<file path="config.mk">
export PLATFORM = asap7
export DESIGN_NAME = pico_cmd_rx
export DESIGN_NICKNAME = d
export VERILOG_FILES = /design/src/rtl/pico_cmd_rx.sv
export SDC_FILE = /design/constraint.sdc
export NUM_CORES = 1
export LEC_CHECK = 0
export BUFFER_PORTS_ARGS = -buffer_cell BUFx4_ASAP7_75t_R
export CAP_MARGIN = 20
export CORE_MARGIN = 2
export CORE_UTILIZATION = 60
export CORNER = BC
export CTS_CLUSTER_DIAMETER = 50
export DETAILED_ROUTE_END_ITERATION = 6
export PLACE_DENSITY = 0.85
export SETUP_SLACK_MARGIN = 5.0
export SYNTH_ARGS = -nofsm -noshare
export SYNTH_HDL_FRONTEND = slang
export SYNTH_SLANG_ARGS = --single-unit
</file>
<file path="constraint.sdc">
# times in ps, capacitances in fF
create_clock -name sclk -period 520 [get_ports sclk]
set_clock_uncertainty 5 [all_clocks]
set_input_delay 52 -clock sclk [delete_from_list [all_inputs] [get_ports sclk]]
set_output_delay 52 -clock sclk [all_outputs]
set_load 5 [all_outputs]
</file>
<file path="src/rtl/pico_cmd_rx.sv">
// Serial command receiver: deserialises LSB-first address/data bytes on sclk,
// drives the POCI readout mux select and owns the writable config registers.
module pico_cmd_rx #(
    parameter int         NUM_REGS  = 59,
    parameter int         NUM_WR    = 3,
    parameter logic [7:0] MASK_RST  = 8'h00,
    parameter logic [7:0] INSTR_RST = 8'h00,
    parameter logic [7:0] MODE_RST  = 8'h00
) (
    input  logic       sclk,
    input  logic       rstn,
    input  logic       csn,
    input  logic       serial_in,
    output logic [7:0] control_signal,
    output logic [7:0] trigger_channel_mask,
    output logic [7:0] instruction,
    output logic [7:0] mode,
    output logic       write_strobe,
    output logic       addr_error
);

    typedef enum logic [2:0] {
        IDLE,
        ADDR,
        READ,
        WDATA,
        DISCARD
    } state_t;

    localparam logic [6:0] MAX_ADDR = 7'(NUM_REGS);
    localparam logic [6:0] MAX_WR   = 7'(NUM_WR);

    state_t     state, state_next;
    logic [2:0] bit_cnt, bit_cnt_next;
    logic [7:0] shift_reg, shift_next;
    logic [7:0] ctrl_next, mask_next, instr_next, mode_next;
    logic       strobe_next, err_next;

    logic [7:0] shifted;
    logic [6:0] addr;
    logic       byte_done;

    // New bits enter at the MSB so the first bit received ends up as bit0.
    assign shifted   = {serial_in, shift_reg[7:1]};
    assign addr      = shifted[6:0];
    assign byte_done = (bit_cnt == 3'd7);

    always_ff @(posedge sclk) begin
        if (!rstn) begin
            state                <= IDLE;
            bit_cnt              <= 3'd0;
            shift_reg            <= 8'h00;
            control_signal       <= 8'h00;
            trigger_channel_mask <= MASK_RST;
            instruction          <= INSTR_RST;
            mode                 <= MODE_RST;
            write_strobe         <= 1'b0;
            addr_error           <= 1'b0;
        end else begin
            state                <= state_next;
            bit_cnt              <= bit_cnt_next;
            shift_reg            <= shift_next;
            control_signal       <= ctrl_next;
            trigger_channel_mask <= mask_next;
            instruction          <= instr_next;
            mode                 <= mode_next;
            write_strobe         <= strobe_next;
            addr_error           <= err_next;
        end
    end

    always_comb begin
        state_next   = state;
        bit_cnt_next = bit_cnt + 3'd1;
        shift_next   = shifted;
        ctrl_next    = control_signal;
        mask_next    = trigger_channel_mask;
        instr_next   = instruction;
        mode_next    = mode;
        strobe_next  = 1'b0;
        err_next     = addr_error;

        if (csn) begin
            state_next   = IDLE;
            bit_cnt_next = 3'd0;
            shift_next   = 8'h00;
        end else begin
            case (state)
                IDLE: begin
                    bit_cnt_next = 3'd1;
                    err_next     = 1'b0;
                    state_next   = ADDR;
                end
                ADDR: begin
                    if (byte_done) begin
                        // Out-of-range addresses map to 0 so the mux never sees an invalid select.
                        ctrl_next = (addr <= MAX_ADDR) ? {1'b0, addr} : 8'h00;
                        if (!shifted[7]) begin
                            err_next   = (addr > MAX_ADDR) ? 1'b1 : addr_error;
                            state_next = READ;
                        end else if (addr >= 7'd1 && addr <= MAX_WR) begin
                            state_next = WDATA;
                        end else begin
                            err_next   = 1'b1;
                            state_next = DISCARD;
                        end
                    end
                end
                READ: begin
                    shift_next = shift_reg;
                    if (byte_done) state_next = ADDR;
                end
                WDATA: begin
                    if (byte_done) begin
                        // control_signal still holds the validated write target here.
                        case (control_signal)
                            8'd1:    mask_next  = shifted;
                            8'd2:    instr_next = shifted;
                            8'd3:    mode_next  = shifted;
                            default: ;
                        endcase
                        strobe_next = 1'b1;
                        state_next  = ADDR;
                    end
                end
                DISCARD: begin
                    if (byte_done) state_next = ADDR;
                end
                default: begin
                    state_next   = IDLE;
                    bit_cnt_next = 3'd0;
                end
            endcase
        end
    end

endmodule

</file>
# ---- Word level (Yosys, flattened, before mapping)
# Index checks and enable logic that the tools add are counted.
dict set report totals {
  regBits 48
  inputBits 4
  out_inout_bits 34
  elab_cells 55
}
dict set report op_classes {
  n_addsub 1
  n_lt_le_gt_ge 4
  n_eq_ne 12
  mux 13
  bitwise_logic 3
  reduce_logical 13
}
# op count
set ops {}
lappend ops {{$eq 8x2->1 const B} 2}
lappend ops {{$mux 3} 4}
lappend ops {{$reduce_and 4->1} 3}
lappend ops {{$pmux 3 s3} 1}
lappend ops {{$eq 8x1->1 const B} 1}
lappend ops {{$ge 7x1->1 const B} 1}
lappend ops {{$gt 7x6->1 const B} 1}
lappend ops {{$le 7x2->1 const B} 1}
lappend ops {{$le 7x6->1 const B} 1}
lappend ops {{$mux 7} 1}
lappend ops {{$eq 3x2->1 const B} 2}
lappend ops {{$eq 3x3->1 const B} 2}
lappend ops {{$ne 3x3->1 const B} 2}
lappend ops {{$pmux 3 s2} 1}
lappend ops {{$reduce_or 3->1} 2}
lappend ops {{$mux 1} 5}
lappend ops {{$reduce_and 5->1} 1}
lappend ops {{$reduce_or 4->1} 1}
lappend ops {{$add 3x1->3 const B} 1}
lappend ops {{$eq 3x1->1 const B} 1}
lappend ops {{$logic_not 3->1} 1}
lappend ops {{$not 1->1} 3}
lappend ops {{$reduce_and 3->1} 1}
lappend ops {{$ne 2x1->1 const B} 1}
lappend ops {{6 further kinds} 6}

# ---- Depth between registers and ports, before layout
# Gate-level depths: netlist (run 1).
dict set report logic_depth {
  depth_word 6
  depth_mapped 6
  mapped_depth_nobuf 4
}

# ---- Worst setup path after synthesis (run 1)
# Ideal clock, no wire load.
dict set report synth_timing {
  kind {register to register}
  startpoint {register bit_cnt[0]}
  endpoint {register instruction[2]}
  arrival_ps 155.1
  required_time_ps 499.8
  path_slack_ps 344.7
  path_stages_with_launch 7
  n_path_buf 2
  cell_sequence {DFFHQNx1 > NOR3x2 > AND4x1 > BUFx6f > BUFx12f > AO21x1 > OA211x2}
}
dict set report synth_via {
  elab_chain_len 2
}
# element line_no
set synth_lines {}
lappend synth_lines {{from (decl)} 34} ;# logic [2:0] bit_cnt, bit_cnt_next;
lappend synth_lines {{from (signal assigned)} 61} ;# bit_cnt <= bit_cnt_next;
lappend synth_lines {{$eq 3x3->1} 46} ;# assign byte_done = (bit_cnt == 3'd7);
lappend synth_lines {{$reduce_and 4->1 (no line)} n/a}
lappend synth_lines {{to (signal assigned)} 65} ;# instruction <= instr_next;
lappend synth_lines {{to (decl)} 16} ;# output logic [7:0] instruction,
# Every way passes these cells.
# A chain may end at the register's enable or synchronous reset.

# ---- Worst setup path after layout (run 1)
dict set report layout_timing {
  startpoint {register bit_cnt[0]}
  endpoint {register mode[6]}
}
dict set report layout_via {
  elab_chain_len 2
}
# element line_no
set layout_lines {}
lappend layout_lines {{$eq 3x3->1} 46}
lappend layout_lines {{$reduce_and 4->1 (no line)} n/a}
lappend layout_lines {{to (signal assigned)} 66} ;# mode <= mode_next;
lappend layout_lines {{to (decl)} 17} ;# output logic [7:0] mode,
# Every way passes these cells.

==> impl_results.md, run 1 <==
- DP HPWL: 423 um
- CTS root buffer: BUFx2
- Resized cells post-CTS: 0
- Synth-to-Final Area Change: 14.0%
- PortBufs: 35
- Pint: 156 uW
- M4 WL: 57 um
- CTS Hold Buffers Added: 0
- Leakage Power: 24.2 nW
- #FFs+latches synth: 45
- Yosys cell types: 32
- Slew margin rel.: 46.7%
- Worst VDD drop: 1.21 mV
- CTS clk-pin slew, worst paths: 29 ps
- Die area: 124 um2
- Largest net degree at the start of global routing: 33
- Clock network fraction of total power: 30.7%
- Fin crit period: 239 ps
- Design area: 34.8 um2
- Residual DRC: 0
- CTS Buf Count: 5
- Total global-route track usage: 5.81%
- Clk Latency, worst-skew pair: 41 ps
- Status: completed
- Switching share of power: 24.1%
- Worst Setup End Kind: flop
- I/O pin count: 38
- Total global routing overflow: 0
- Unrepaired setup endpoints after global routing: no
- H-tree depth: 2
- Crit path launch type: flop
- M2 WL: 221 um
- Vias in the first global route: 1,876
- Hold path startpoint: addr_error$_SDFFE_PN0P_
- Regs by FF count: instruction x8, mode x8, trigger_channel_mask x8
- Most common cell after layout, fill and taps aside: DFFHQNx1
- Area after DPL: 34.1 um2
- Worst Path Arrival: 266 ps
- Combinational power share: 5.3%
- P per Cell Area: 5920 nW/um2
- Vias: 2,118
- CTS tree: done
- Die Y: 11.1 um
- Hold Slack: 31.9 ps
- Max Freq: 4180 MHz
- Clock Path Buffers: 2
- First-pass DRT Iterations: 4
- Commonest non-fill, non-tap cells in the layout: 45 x DFFHQNx1, 44 x INVx1, 35 x BUFx4
- Worst hold path class: flop to flop
- Avg Cell Area, Syn: 0.132 um2
- Vias/cell: 6.77
- M3 wire length: 288 um
- Max Slew Vio Count: 0
- Maxcap violations: 0
- Non-Filler Instances: 313
- Setup tns final: 0 ps
- Sw Pwr: 49.7 uW
- Critical path required time: 547 ps
- Nets: 266
- Antenna-violating nets left: 0
- Wire length per cell: 1.87 um
- # placed instances: 305
- Core area: 47.7 um2
- Critical R2R Launch: bit_cnt[0]$_SDFF_PP0_
- Seq/Total Area, Yosys: 43.0%
- Power Total: 206 uW
- Total routed wirelength: 584 um
- Sink Count: 45
- Endpoints failing setup: 0
- First-pass GRT wire length: 932 um
- Post-Synthesis Cells: 231
- Gpl congestion: 0.534
- Final Hold Vio Count: 0
- Worst setup path startpoint: bit_cnt[0]$_SDFF_PP0_
- Post-CTS setup buffers: 0
- Iter 0 DRT Violations: 113
- Critical Path Fanout Max: 28
- Cell area after synthesis: 30.5 um2
- Share of layout cells above drive strength 1: 39.2%
- Rows: 25
- Initial Util: 63.9%
- Syn. warnings: 1
- Period utilization: 46.0%
- Sequential Power Share: 64.0%
- Antenna diodes: 0
- Die W: 11.1 um
- Worst Max-Slew Pin Slew: 170 ps
- WS Path Type: flop to flop
==> critical path: stages (launching register included) <==
cell      delay [ps]
DFFHQNx1          60
NOR3x2            15
AND4x1            70
NAND2x2           43
OA211x2           27
==> per-stage QoR <==
step / setup slack, ps / util (%)
global route: 277 / 72.8
global placement: 291 / 71.5
floorplan: 345 / -
CTS: 288 / 72.8
detailed placement: 286 / 71.5
finish: 281 / 72.8
==> synthesized netlist by cell type (all sizes together) <==
master | number | area share (%)
OA21 | 8 | 2.7
NAND2 | 14 | 4.6
OAI21 | 1 | 0.38
AO21 | 24 | 6.9
MAJ | 1 | 0.43
XOR2 | 1 | 0.53
AND4 | 5 | 1.7
TIELO | 1 | 0.14
XNOR2 | 1 | 0.53
INV | 46 | 6.7
AO221 | 2 | 0.96
AND3 | 13 | 3.7
AO32 | 1 | 0.38
AND2 | 6 | 1.7
OA211 | 31 | 12
NOR3 | 1 | 0.96
OR3 | 2 | 0.62
DFFHQN | 45 | 43
OR4 | 3 | 1.0
NOR2 | 6 | 1.7
BUF | 12 | 4.7
AOI21 | 2 | 0.76
AND5 | 4 | 3.3
AO211 | 1 | 0.76
==> routing by layer <==
| metal | GRT usage [%] | up-vias | part of all wire [%] |
|---|---|---|---|
| M7 | 0 | - | 0 |
| M6 | 0 | 0 | 0 |
| M5 | 1.73 | 0 | 2.7 |
| M4 | 2.14 | 26 | 9.8 |
| M3 | 10.9 | 139 | 49 |
| M2 | 13.4 | 1108 | 38 |
| M1 | - | 845 | - |
==> cell families after synthesis <==
kind of cell             count (synthesis)  synth area share, %
other                                    1                0.143
adder cells (fa/ha/maj)                  1                0.430
AO/OA/AOI/OAI                           70                 24.7
flip-flops                              45                 43.0
AND/OR/NAND/NOR                         54                 19.3
XOR/XNOR                                 2                 1.05
buffers and inverters                   58                 11.4
==> power by group through the flow <==
stage | registers [mW] | logic, mW | clock network [mW]
detailed placement | 0.137 | 0.0108 | 0
finish | 0.132 | 0.0109 | 0.0632
CTS | 0.132 | 0.0108 | 0.0634
global placement | 0.137 | 0.0108 | 0
global route | 0.132 | 0.0113 | 0.0677
floorplan | 0.137 | 0.00932 | 0
==> worst paths after layout <==
path / slack, ps / cells past startpoint / to
worst min register to register: 32 / 1 / addr_error$_SDFFE_PN0P_
worst max register to register: 281 / 4 / mode[6]$_SDFFE_PN0P_
worst min-delay path: 32 / 1 / addr_error$_SDFFE_PN0P_
worst max-delay path: 281 / 4 / mode[6]$_SDFFE_PN0P_
==> final cells by class <==
class / instances / area, um2
tie: 2 / 0.0875
multi-input combinational: 127 / 13.9
inverter: 46 / 2.04
tap: 50 / 1.46
clock buffer: 7 / 0.554
fill: 244 / 13.0
clock inverter: 1 / 0.0729
sequential: 45 / 13.1
timing repair buffer: 35 / 3.57
Power figures use the tool's default switching activity.
==> run 2: changes to the inputs <==
--- a/config.mk
+++ b/config.mk
@@ -5,14 +5,15 @@
 export SDC_FILE = /design/constraint.sdc
 export NUM_CORES = 1
 export LEC_CHECK = 0
+export ABC_AREA = 1
 export BUFFER_PORTS_ARGS = -buffer_cell BUFx4_ASAP7_75t_R
 export CAP_MARGIN = 20
 export CORE_MARGIN = 2
-export CORE_UTILIZATION = 60
+export CORE_UTILIZATION = 57
 export CORNER = BC
 export CTS_CLUSTER_DIAMETER = 50
 export DETAILED_ROUTE_END_ITERATION = 6
-export PLACE_DENSITY = 0.85
+export PLACE_DENSITY = 0.81
 export SETUP_SLACK_MARGIN = 5.0
 export SYNTH_ARGS = -nofsm -noshare
 export SYNTH_HDL_FRONTEND = slang
==> constraint.sdc (replaced) <==
# times in ps, capacitances in fF
create_clock -name sclk -period 245 [get_ports sclk]
set_clock_uncertainty 5 [all_clocks]
set_input_delay 24.5 -clock sclk [delete_from_list [all_inputs] [get_ports sclk]]
set_output_delay 24.5 -clock sclk [all_outputs]
set_load 5 [all_outputs]
==> impl_results.md, run 2 <==
- Area after DPL: 39.1 um2 (+15%)
- CP Cell Sequence: NOR2x2 > NAND2x2 > NOR2x2 > INVx6 > NOR2x2 > BUFx3 > NAND3x1 > AOI21x1
- Worst hold path class: primary input to flop
- Path depth of the worst reg2reg path: 8 (+4)
- Largest net degree at the start of global routing: 31 (-6.1%)
- Maxcap violations: 0 (unchanged)
- Core area: 58.4 um2 (+22%)
- Top post-synthesis cells by area: DFFHQNx1 38%, AOI21x1 11%, NAND3x1 11%
- Vias: 2,215 (+4.6%)
- Gpl congestion: 0.527 (-1.4%)
- Residual DRC: 0 (unchanged)
- CP max stage delay: 51 ps (-18 ps)
- Critical Path Fanout Max: 13 (-54%)
- Yosys cell types: 22 (-31%)
- M3 wire length: 292 um (+1.4%)
- P per Cell Area: 11,600 nW/um2 (+96%)
- Worst VDD drop: 3.84 mV (+220%)
- Die area: 139 um2 (+12%)
- Most common cell after layout, fill and taps aside: INVx1
- CTS tree: done
- CTS Buf Count: 5 (unchanged)
- Fin crit period: 223 ps (-16.6 ps)
- First-pass GRT wire length: 991 um (+6.3%)
- Seq/Total Area, Yosys: 37.8% (-5.2 points)
- Antenna-violating nets left: 0 (unchanged)
- I/O pin count: 38 (unchanged)
- Nets: 310 (+17%)
- Most common cell in the netlist: INVx1
- Sink Count: 45 (unchanged)
- Multi-input gate area: 17.9 um2 (+29%)
- Clk Latency, worst-skew pair: 41 ps (about the same)
- Setup tns final: 0 ps (unchanged)
- Ys flop type: DFFHQNx1
- Antenna diodes: 0 (unchanged)
- Status: completed
- Critical path depth: 8 (+4)
- Commonest non-fill, non-tap cells in the layout: 48 x INVx1, 45 x DFFHQNx1, 35 x BUFx4
- Clock Path Buffers: 2 (unchanged)
- WHS Path Cells: 4 (+3)
- WS Path Type: flop to flop
- Post-synth ARST share: 0% (unchanged)
- Crit path launch type: flop
- Unrepaired setup endpoints after global routing: no
- Fill cell count: 318 (+30%)
- #FFs+latches synth: 45 (unchanged)
- Max Freq: 4490 MHz (+7.5%)
- Post-synth top area cell: DFFHQNx1
- Vias in the first global route: 2,141 (+14%)
- PortBufs: 35 (unchanged)
- Worst Setup End Kind: flop
- Period utilization: 90.9% (+45 points)
- Register area: 13.1 um2 (unchanged)
- Post-Synthesis Cells: 269 (+16%)
- Total global routing overflow: 0 (unchanged)
- FF-to-FF setup slack: 22 ps (-258 ps)
- H-tree depth: 2 (unchanged)
- Top layer used by detailed routing: M5
- Worst Max-Slew Pin Slew: 114 ps (-56.9 ps)
- Synth top area share: 37.8% (-5.2 points)
- Worst path slowest cell: DFFHQNx1
- Synth-to-Final Area Change: 15.1%
- Final Hold Vio Count: 0 (unchanged)
- WP buf/inv: 2 (+2)
- CTS root buffer: BUFx2
- Syn. warnings: 1 (unchanged)
- Crit path max-delay family: simple AND/OR/NAND/NOR gates
- Cell area after synthesis: 34.7 um2 (+14%)
- Post-CTS setup buffers: 0 (unchanged)
- Total global-route track usage: 5.38% (-0.43 points)
- Worst Path Arrival: 255 ps (-11 ps)
- CTS clk-pin slew, worst paths: 31 ps (+2 ps)
- Max Slew Vio Count: 0 (unchanged)
- Design area: 40.0 um2 (+15%)
- CP most frequent cell: NOR2x2
- Critical path required time: 277 ps (-270 ps)
- Wire length per cell: 1.61 um (-13%)
- DP HPWL: 463 um (+9.4%)
- Iter 0 DRT Violations: 46 (-59%)
- Rows: 28 (+12%)
- CTS Hold Buffers Added: 1 (+1)
- Leakage Power: 25.3 nW (+4.8%)
- Commonest cells in the netlist: 48 x INVx1, 45 x DFFHQNx1, 34 x AOI21x1
- Avg Cell Area, Syn: 0.129 um2 (-2.3%)
- M4 WL: 42 um (-26%)
- Slew margin rel.: 64.5% (+18 points)
- Regs by FF count: instruction x8, mode x8, trigger_channel_mask x8
- Die Y: 11.8 um (+6.1%)
- Endpoints failing setup: 0 (unchanged)
- Die W: 11.8 um (+6.1%)
- M2 WL: 234 um (+5.9%)
- Share of layout cells above drive strength 1: 28.0% (-11 points)
- Vias/cell: 6.10 (-9.8%)
- Total routed wirelength: 586 um (+0.34%)
- First-pass DRT Iterations: 2 (-2)
- Resized cells post-CTS: 0 (unchanged)
- Initial Util: 59.5% (-4.4 points)
-- run 2: cell types whose count changed after synthesis, sizes merged, moves of 3 or more --
cell   before  now
AND5        4    0
OA21        8   18
AND3       13    3
NOR2        6   16
OR4         3    6
INV        46   51
OA211      31    0
NAND2      14   37
AOI21       2   34
NAND3       0   24
OAI21       1    4
AO21       24    9
-- run 2: worst paths after layout --
check	startpoint	end
max	bit_cnt[0]$_SDFF_PP0_	instruction[5]$_SDFFE_PN0P_
min	rstn	addr_error$_SDFFE_PN0P_
max reg2reg	bit_cnt[0]$_SDFF_PP0_	instruction[5]$_SDFFE_PN0P_
min reg2reg	addr_error$_SDFFE_PN0P_	addr_error$_SDFFE_PN0P_
-- run 2: report_power, final --
part           switching (mW)  internal, mW
Clock                  0.0940        0.0604
Sequential            0.00156         0.277
Combinational          0.0212        0.0106
Total                   0.117         0.348
-- run 2: cell families (layout without fill, tap and decap cells) --
logic type                count (synthesis)  after routing  share of synthesized area, %
DFF                                      45             45                          37.8
buffers and inverters                    63            100                          10.5
other                                     1              2                         0.126
xor gates and xnor gates                  1              1                         0.462
and+or+nand+nor                          94             94                          30.8
AOI/OAI and AO/OA                        65             65                          20.3
-- run 2: layout make-up --
cell class / count / area share, %
Multi-Input combinational cell: 160 / 44.8
Clock buffer: 6 / 1.50
Tap cell: 56 / 4.09
Inverter: 51 / 5.98
Sequential cell: 45 / 32.8
Tie cell: 2 / 0.219
Clock inverter: 2 / 0.365
Timing Repair Buffer: 41 / 10.2
-- run 2: worst register-to-register path: cells and delay by family (launching register included) --
kind                   cells  stage delay [ps]
AOI/OAI and AO/OA          1               10
buffers and inverters      2               51
DFF                        1               51
and+or+nand+nor            5              102
-- run 2: metrics by stage --
| step | util [%] | setup WS, ps | total power, mW | std cells | hold WS, ps |
|---|---|---|---|---|---|
| final | 68.5 | 22.4 | 0.465 | 363 | 3.57 |
| after CTS | 68.5 | 25.7 | 0.466 | 363 | 2.89 |
| after global placement | 67.1 | 26.4 | 0.321 | 354 | 37.6 |
| after floorplan | - | 45.4 | 0.317 | 270 | 18.6 |
| after detailed placement | 67.1 | 21.8 | 0.321 | 354 | 37.7 |
| after global routing | 68.5 | 18.4 | 0.475 | 363 | 2.68 |
-- run 2: routing by layer --
layer	vias to the layer above	GRT usage, %
M4	25	2.08
M6	0	0
M7	-	0
M3	93	10.8
M5	0	1.13
M1	924	-
M2	1173	12.0
==> run 3: changes to the inputs <==
--- a/config.mk
+++ b/config.mk
@@ -12,8 +12,10 @@
 export CORE_UTILIZATION = 57
 export CORNER = BC
 export CTS_CLUSTER_DIAMETER = 50
+export CTS_CLUSTER_SIZE = 30
 export DETAILED_ROUTE_END_ITERATION = 6
 export PLACE_DENSITY = 0.81
+export REMOVE_ABC_BUFFERS = 1
 export SETUP_SLACK_MARGIN = 5.0
 export SYNTH_ARGS = -nofsm -noshare
 export SYNTH_HDL_FRONTEND = slang
==> constraint.sdc (replaced) <==
# times in ps, capacitances in fF
create_clock -name sclk -period 250 [get_ports sclk]
set_clock_uncertainty 5 [all_clocks]
set_input_delay 25 -clock sclk [delete_from_list [all_inputs] [get_ports sclk]]
set_output_delay 25 -clock sclk [all_outputs]
set_load 5 [all_outputs]
==> impl_results.md, run 3 (same netlist as run 2, synthesis figures left out) <==
- Status: completed
- CTS root buffer: BUFx2
- Vias in the first global route: 2,135 (-0.28%)
- Critical Path Fanout Max: 11 (-2)
- CP most frequent cell: NOR2x2
- Commonest non-fill, non-tap cells in the layout: 48 x INVx1, 45 x DFFHQNx1, 35 x BUFx4
- Slew margin rel.: 64.0% (-0.49 points)
- Worst VDD drop: 3.65 mV (-4.8%)
- Residual DRC: 0 (unchanged)
- P per Cell Area: 11,300 nW/um2 (-3.1%)
- Design area: 39.8 um2 (-0.40%)
- Gpl congestion: 0.526 (-0.21%)
- Most common cell after layout, fill and taps aside: INVx1
- Maxcap violations: 0 (unchanged)
- Iter 0 DRT Violations: 37 (-20%)
- Max Freq: 4470 MHz (-0.50%)
- Clk Latency, worst-skew pair: 41 ps (about the same)
- Crit path max-delay family: simple AND/OR/NAND/NOR gates
- Share of layout cells above drive strength 1: 27.5% (-0.47 points)
- First-pass GRT wire length: 974 um (-1.7%)
- Area after DPL: 39.1 um2 (-0.22%)
- Die W: 11.8 um (unchanged)
- CP Cell Sequence: NOR2x2 > NAND2x2 > NOR2x2 > INVx6 > NOR2x2 > NAND2x2 > NAND2x1 > AOI21x1
- Worst path slowest cell: DFFHQNx1
- CP max stage delay: 52 ps (about the same)
- Largest net degree at the start of global routing: 31 (unchanged)
- Period utilization: 89.5% (-1.4 points)
- Antenna diodes: 0 (unchanged)
- I/O pin count: 38 (unchanged)
- Antenna-violating nets left: 0 (unchanged)
- H-tree depth: 2 (unchanged)
- Nets: 309 (-0.32%)
- Leakage Power: 25.1 nW (-0.81%)
- Fin crit period: 224 ps (+1.13 ps)
- Rows: 28 (unchanged)
- Total routed wirelength: 578 um (-1.4%)
- WP buf/inv: 1 (-1)
- CTS clk-pin slew, worst paths: 30 ps (about the same)
- Initial Util: 59.5% (unchanged)
- Clock Path Buffers: 2 (unchanged)
- First-pass DRT Iterations: 2 (unchanged)
- CTS Buf Count: 5 (unchanged)
- Vias/cell: 6.00 (-1.7%)
- Critical path required time: 274 ps (-3 ps)
- Die Y: 11.8 um (unchanged)
- Regs by FF count: instruction x8, mode x8, trigger_channel_mask x8
- Vias: 2,166 (-2.2%)
- Post-CTS setup buffers: 0 (unchanged)
- PortBufs: 35 (unchanged)
- Core area: 58.4 um2 (unchanged)
- Max Slew Vio Count: 0 (unchanged)
- Crit path launch type: flop
- Wire length per cell: 1.60 um (-0.82%)
- Hold Slack: 3.42 ps (-0.144 ps)
- Worst Path Arrival: 248 ps (-7 ps)
- Worst hold path class: primary input to flop
- Final Hold Vio Count: 0 (unchanged)
- Unrepaired setup endpoints after global routing: no
- Worst Max-Slew Pin Slew: 115 ps (+1.56 ps)
- Worst Setup End Kind: flop
- Total global-route track usage: 5.31% (-0.075 points)
- Fill cell count: 346 (+8.8%)
- Die area: 139 um2 (unchanged)
- CTS tree: done
- Sink Count: 45 (unchanged)
- Endpoints failing setup: 0 (unchanged)
- Total global routing overflow: 0 (unchanged)
- Setup tns final: 0 ps (unchanged)
- WS Path Type: flop to flop
- Synth-to-Final Area Change: 14.7%
- DP HPWL: 456 um (-1.4%)
-- run 3: changes by cell type in the layout (fill, tap and decap cells not counted), sizes merged --
cell	change
BUF	-1
INV	-1
-- run 3: cell type report --
cell class | count | area, um2 | area share [%]
clock buffers | 6 | 0.598 | 1.50
inverters | 51 | 2.39 | 6.01
clock inverters | 1 | 0.0729 | 0.183
flip-flops and latches | 45 | 13.1 | 33.0
repair buffers | 40 | 3.99 | 10.0
multi-input cells | 160 | 17.9 | 45.0
tie cells | 2 | 0.0875 | 0.220
well taps | 56 | 1.63 | 4.10
-- run 3: worst reg2reg max path: stages (launching register included) --
cell and delay (ps):
DFFHQNx1 52, NOR2x2 16, NAND2x2 18, NOR2x2 20, INVx6 13, NOR2x2 28
NAND2x2 35, NAND2x1 15, AOI21x1 11
-- run 3: worst paths after layout --
| check | endpoint | cells past startpoint | slack [ps] | start |
|---|---|---|---|---|
| max | trigger_channel_mask[7]$_SDFFE_PN0P_ | 8 | 26 | bit_cnt[0]$_SDFF_PP0_ |
| min | addr_error$_SDFFE_PN0P_ | 4 | 3 | rstn |
| max reg2reg | trigger_channel_mask[7]$_SDFFE_PN0P_ | 8 | 26 | bit_cnt[0]$_SDFF_PP0_ |
| min reg2reg | addr_error$_SDFFE_PN0P_ | 3 | 43 | addr_error$_SDFFE_PN0P_ |
-- run 3: repair_timing --
item / in CTS / in global routing
resized for setup: 0 / 0
endpoints found under the hold margin: 1 / 0
hold buffers: 1 / 0
-- run 3: routing by layer --
layer | up-vias | wire length [um] | track usage [%]
M7 | - | 0 | 0
M6 | 0 | 0 | 0
M5 | 0 | 20 | 1.60
M4 | 26 | 44 | 1.62
M3 | 89 | 268 | 10.4
M2 | 1130 | 244 | 12.1
M1 | 921 | - | -
-- run 3: through the flow --
stage	setup slack [ps]	total power [mW]	util (%)	std cells
3_3_place_gp	31.1	0.315	66.9	353
2_1_floorplan	-16.6	0.307	-	258
5_1_grt	19.1	0.461	68.2	361
6_report	26.3	0.448	68.2	361
3_5_place_dp	28.4	0.315	66.9	353
4_1_cts	28.9	0.451	68.2	361
-- run 3: power breakdown --
part | total, mW | switching [mW] | internal (mW)
Clock | 0.145 | 0.0878 | 0.0568
Sequential | 0.273 | 0.00162 | 0.271
Combinational | 0.0310 | 0.0207 | 0.0103
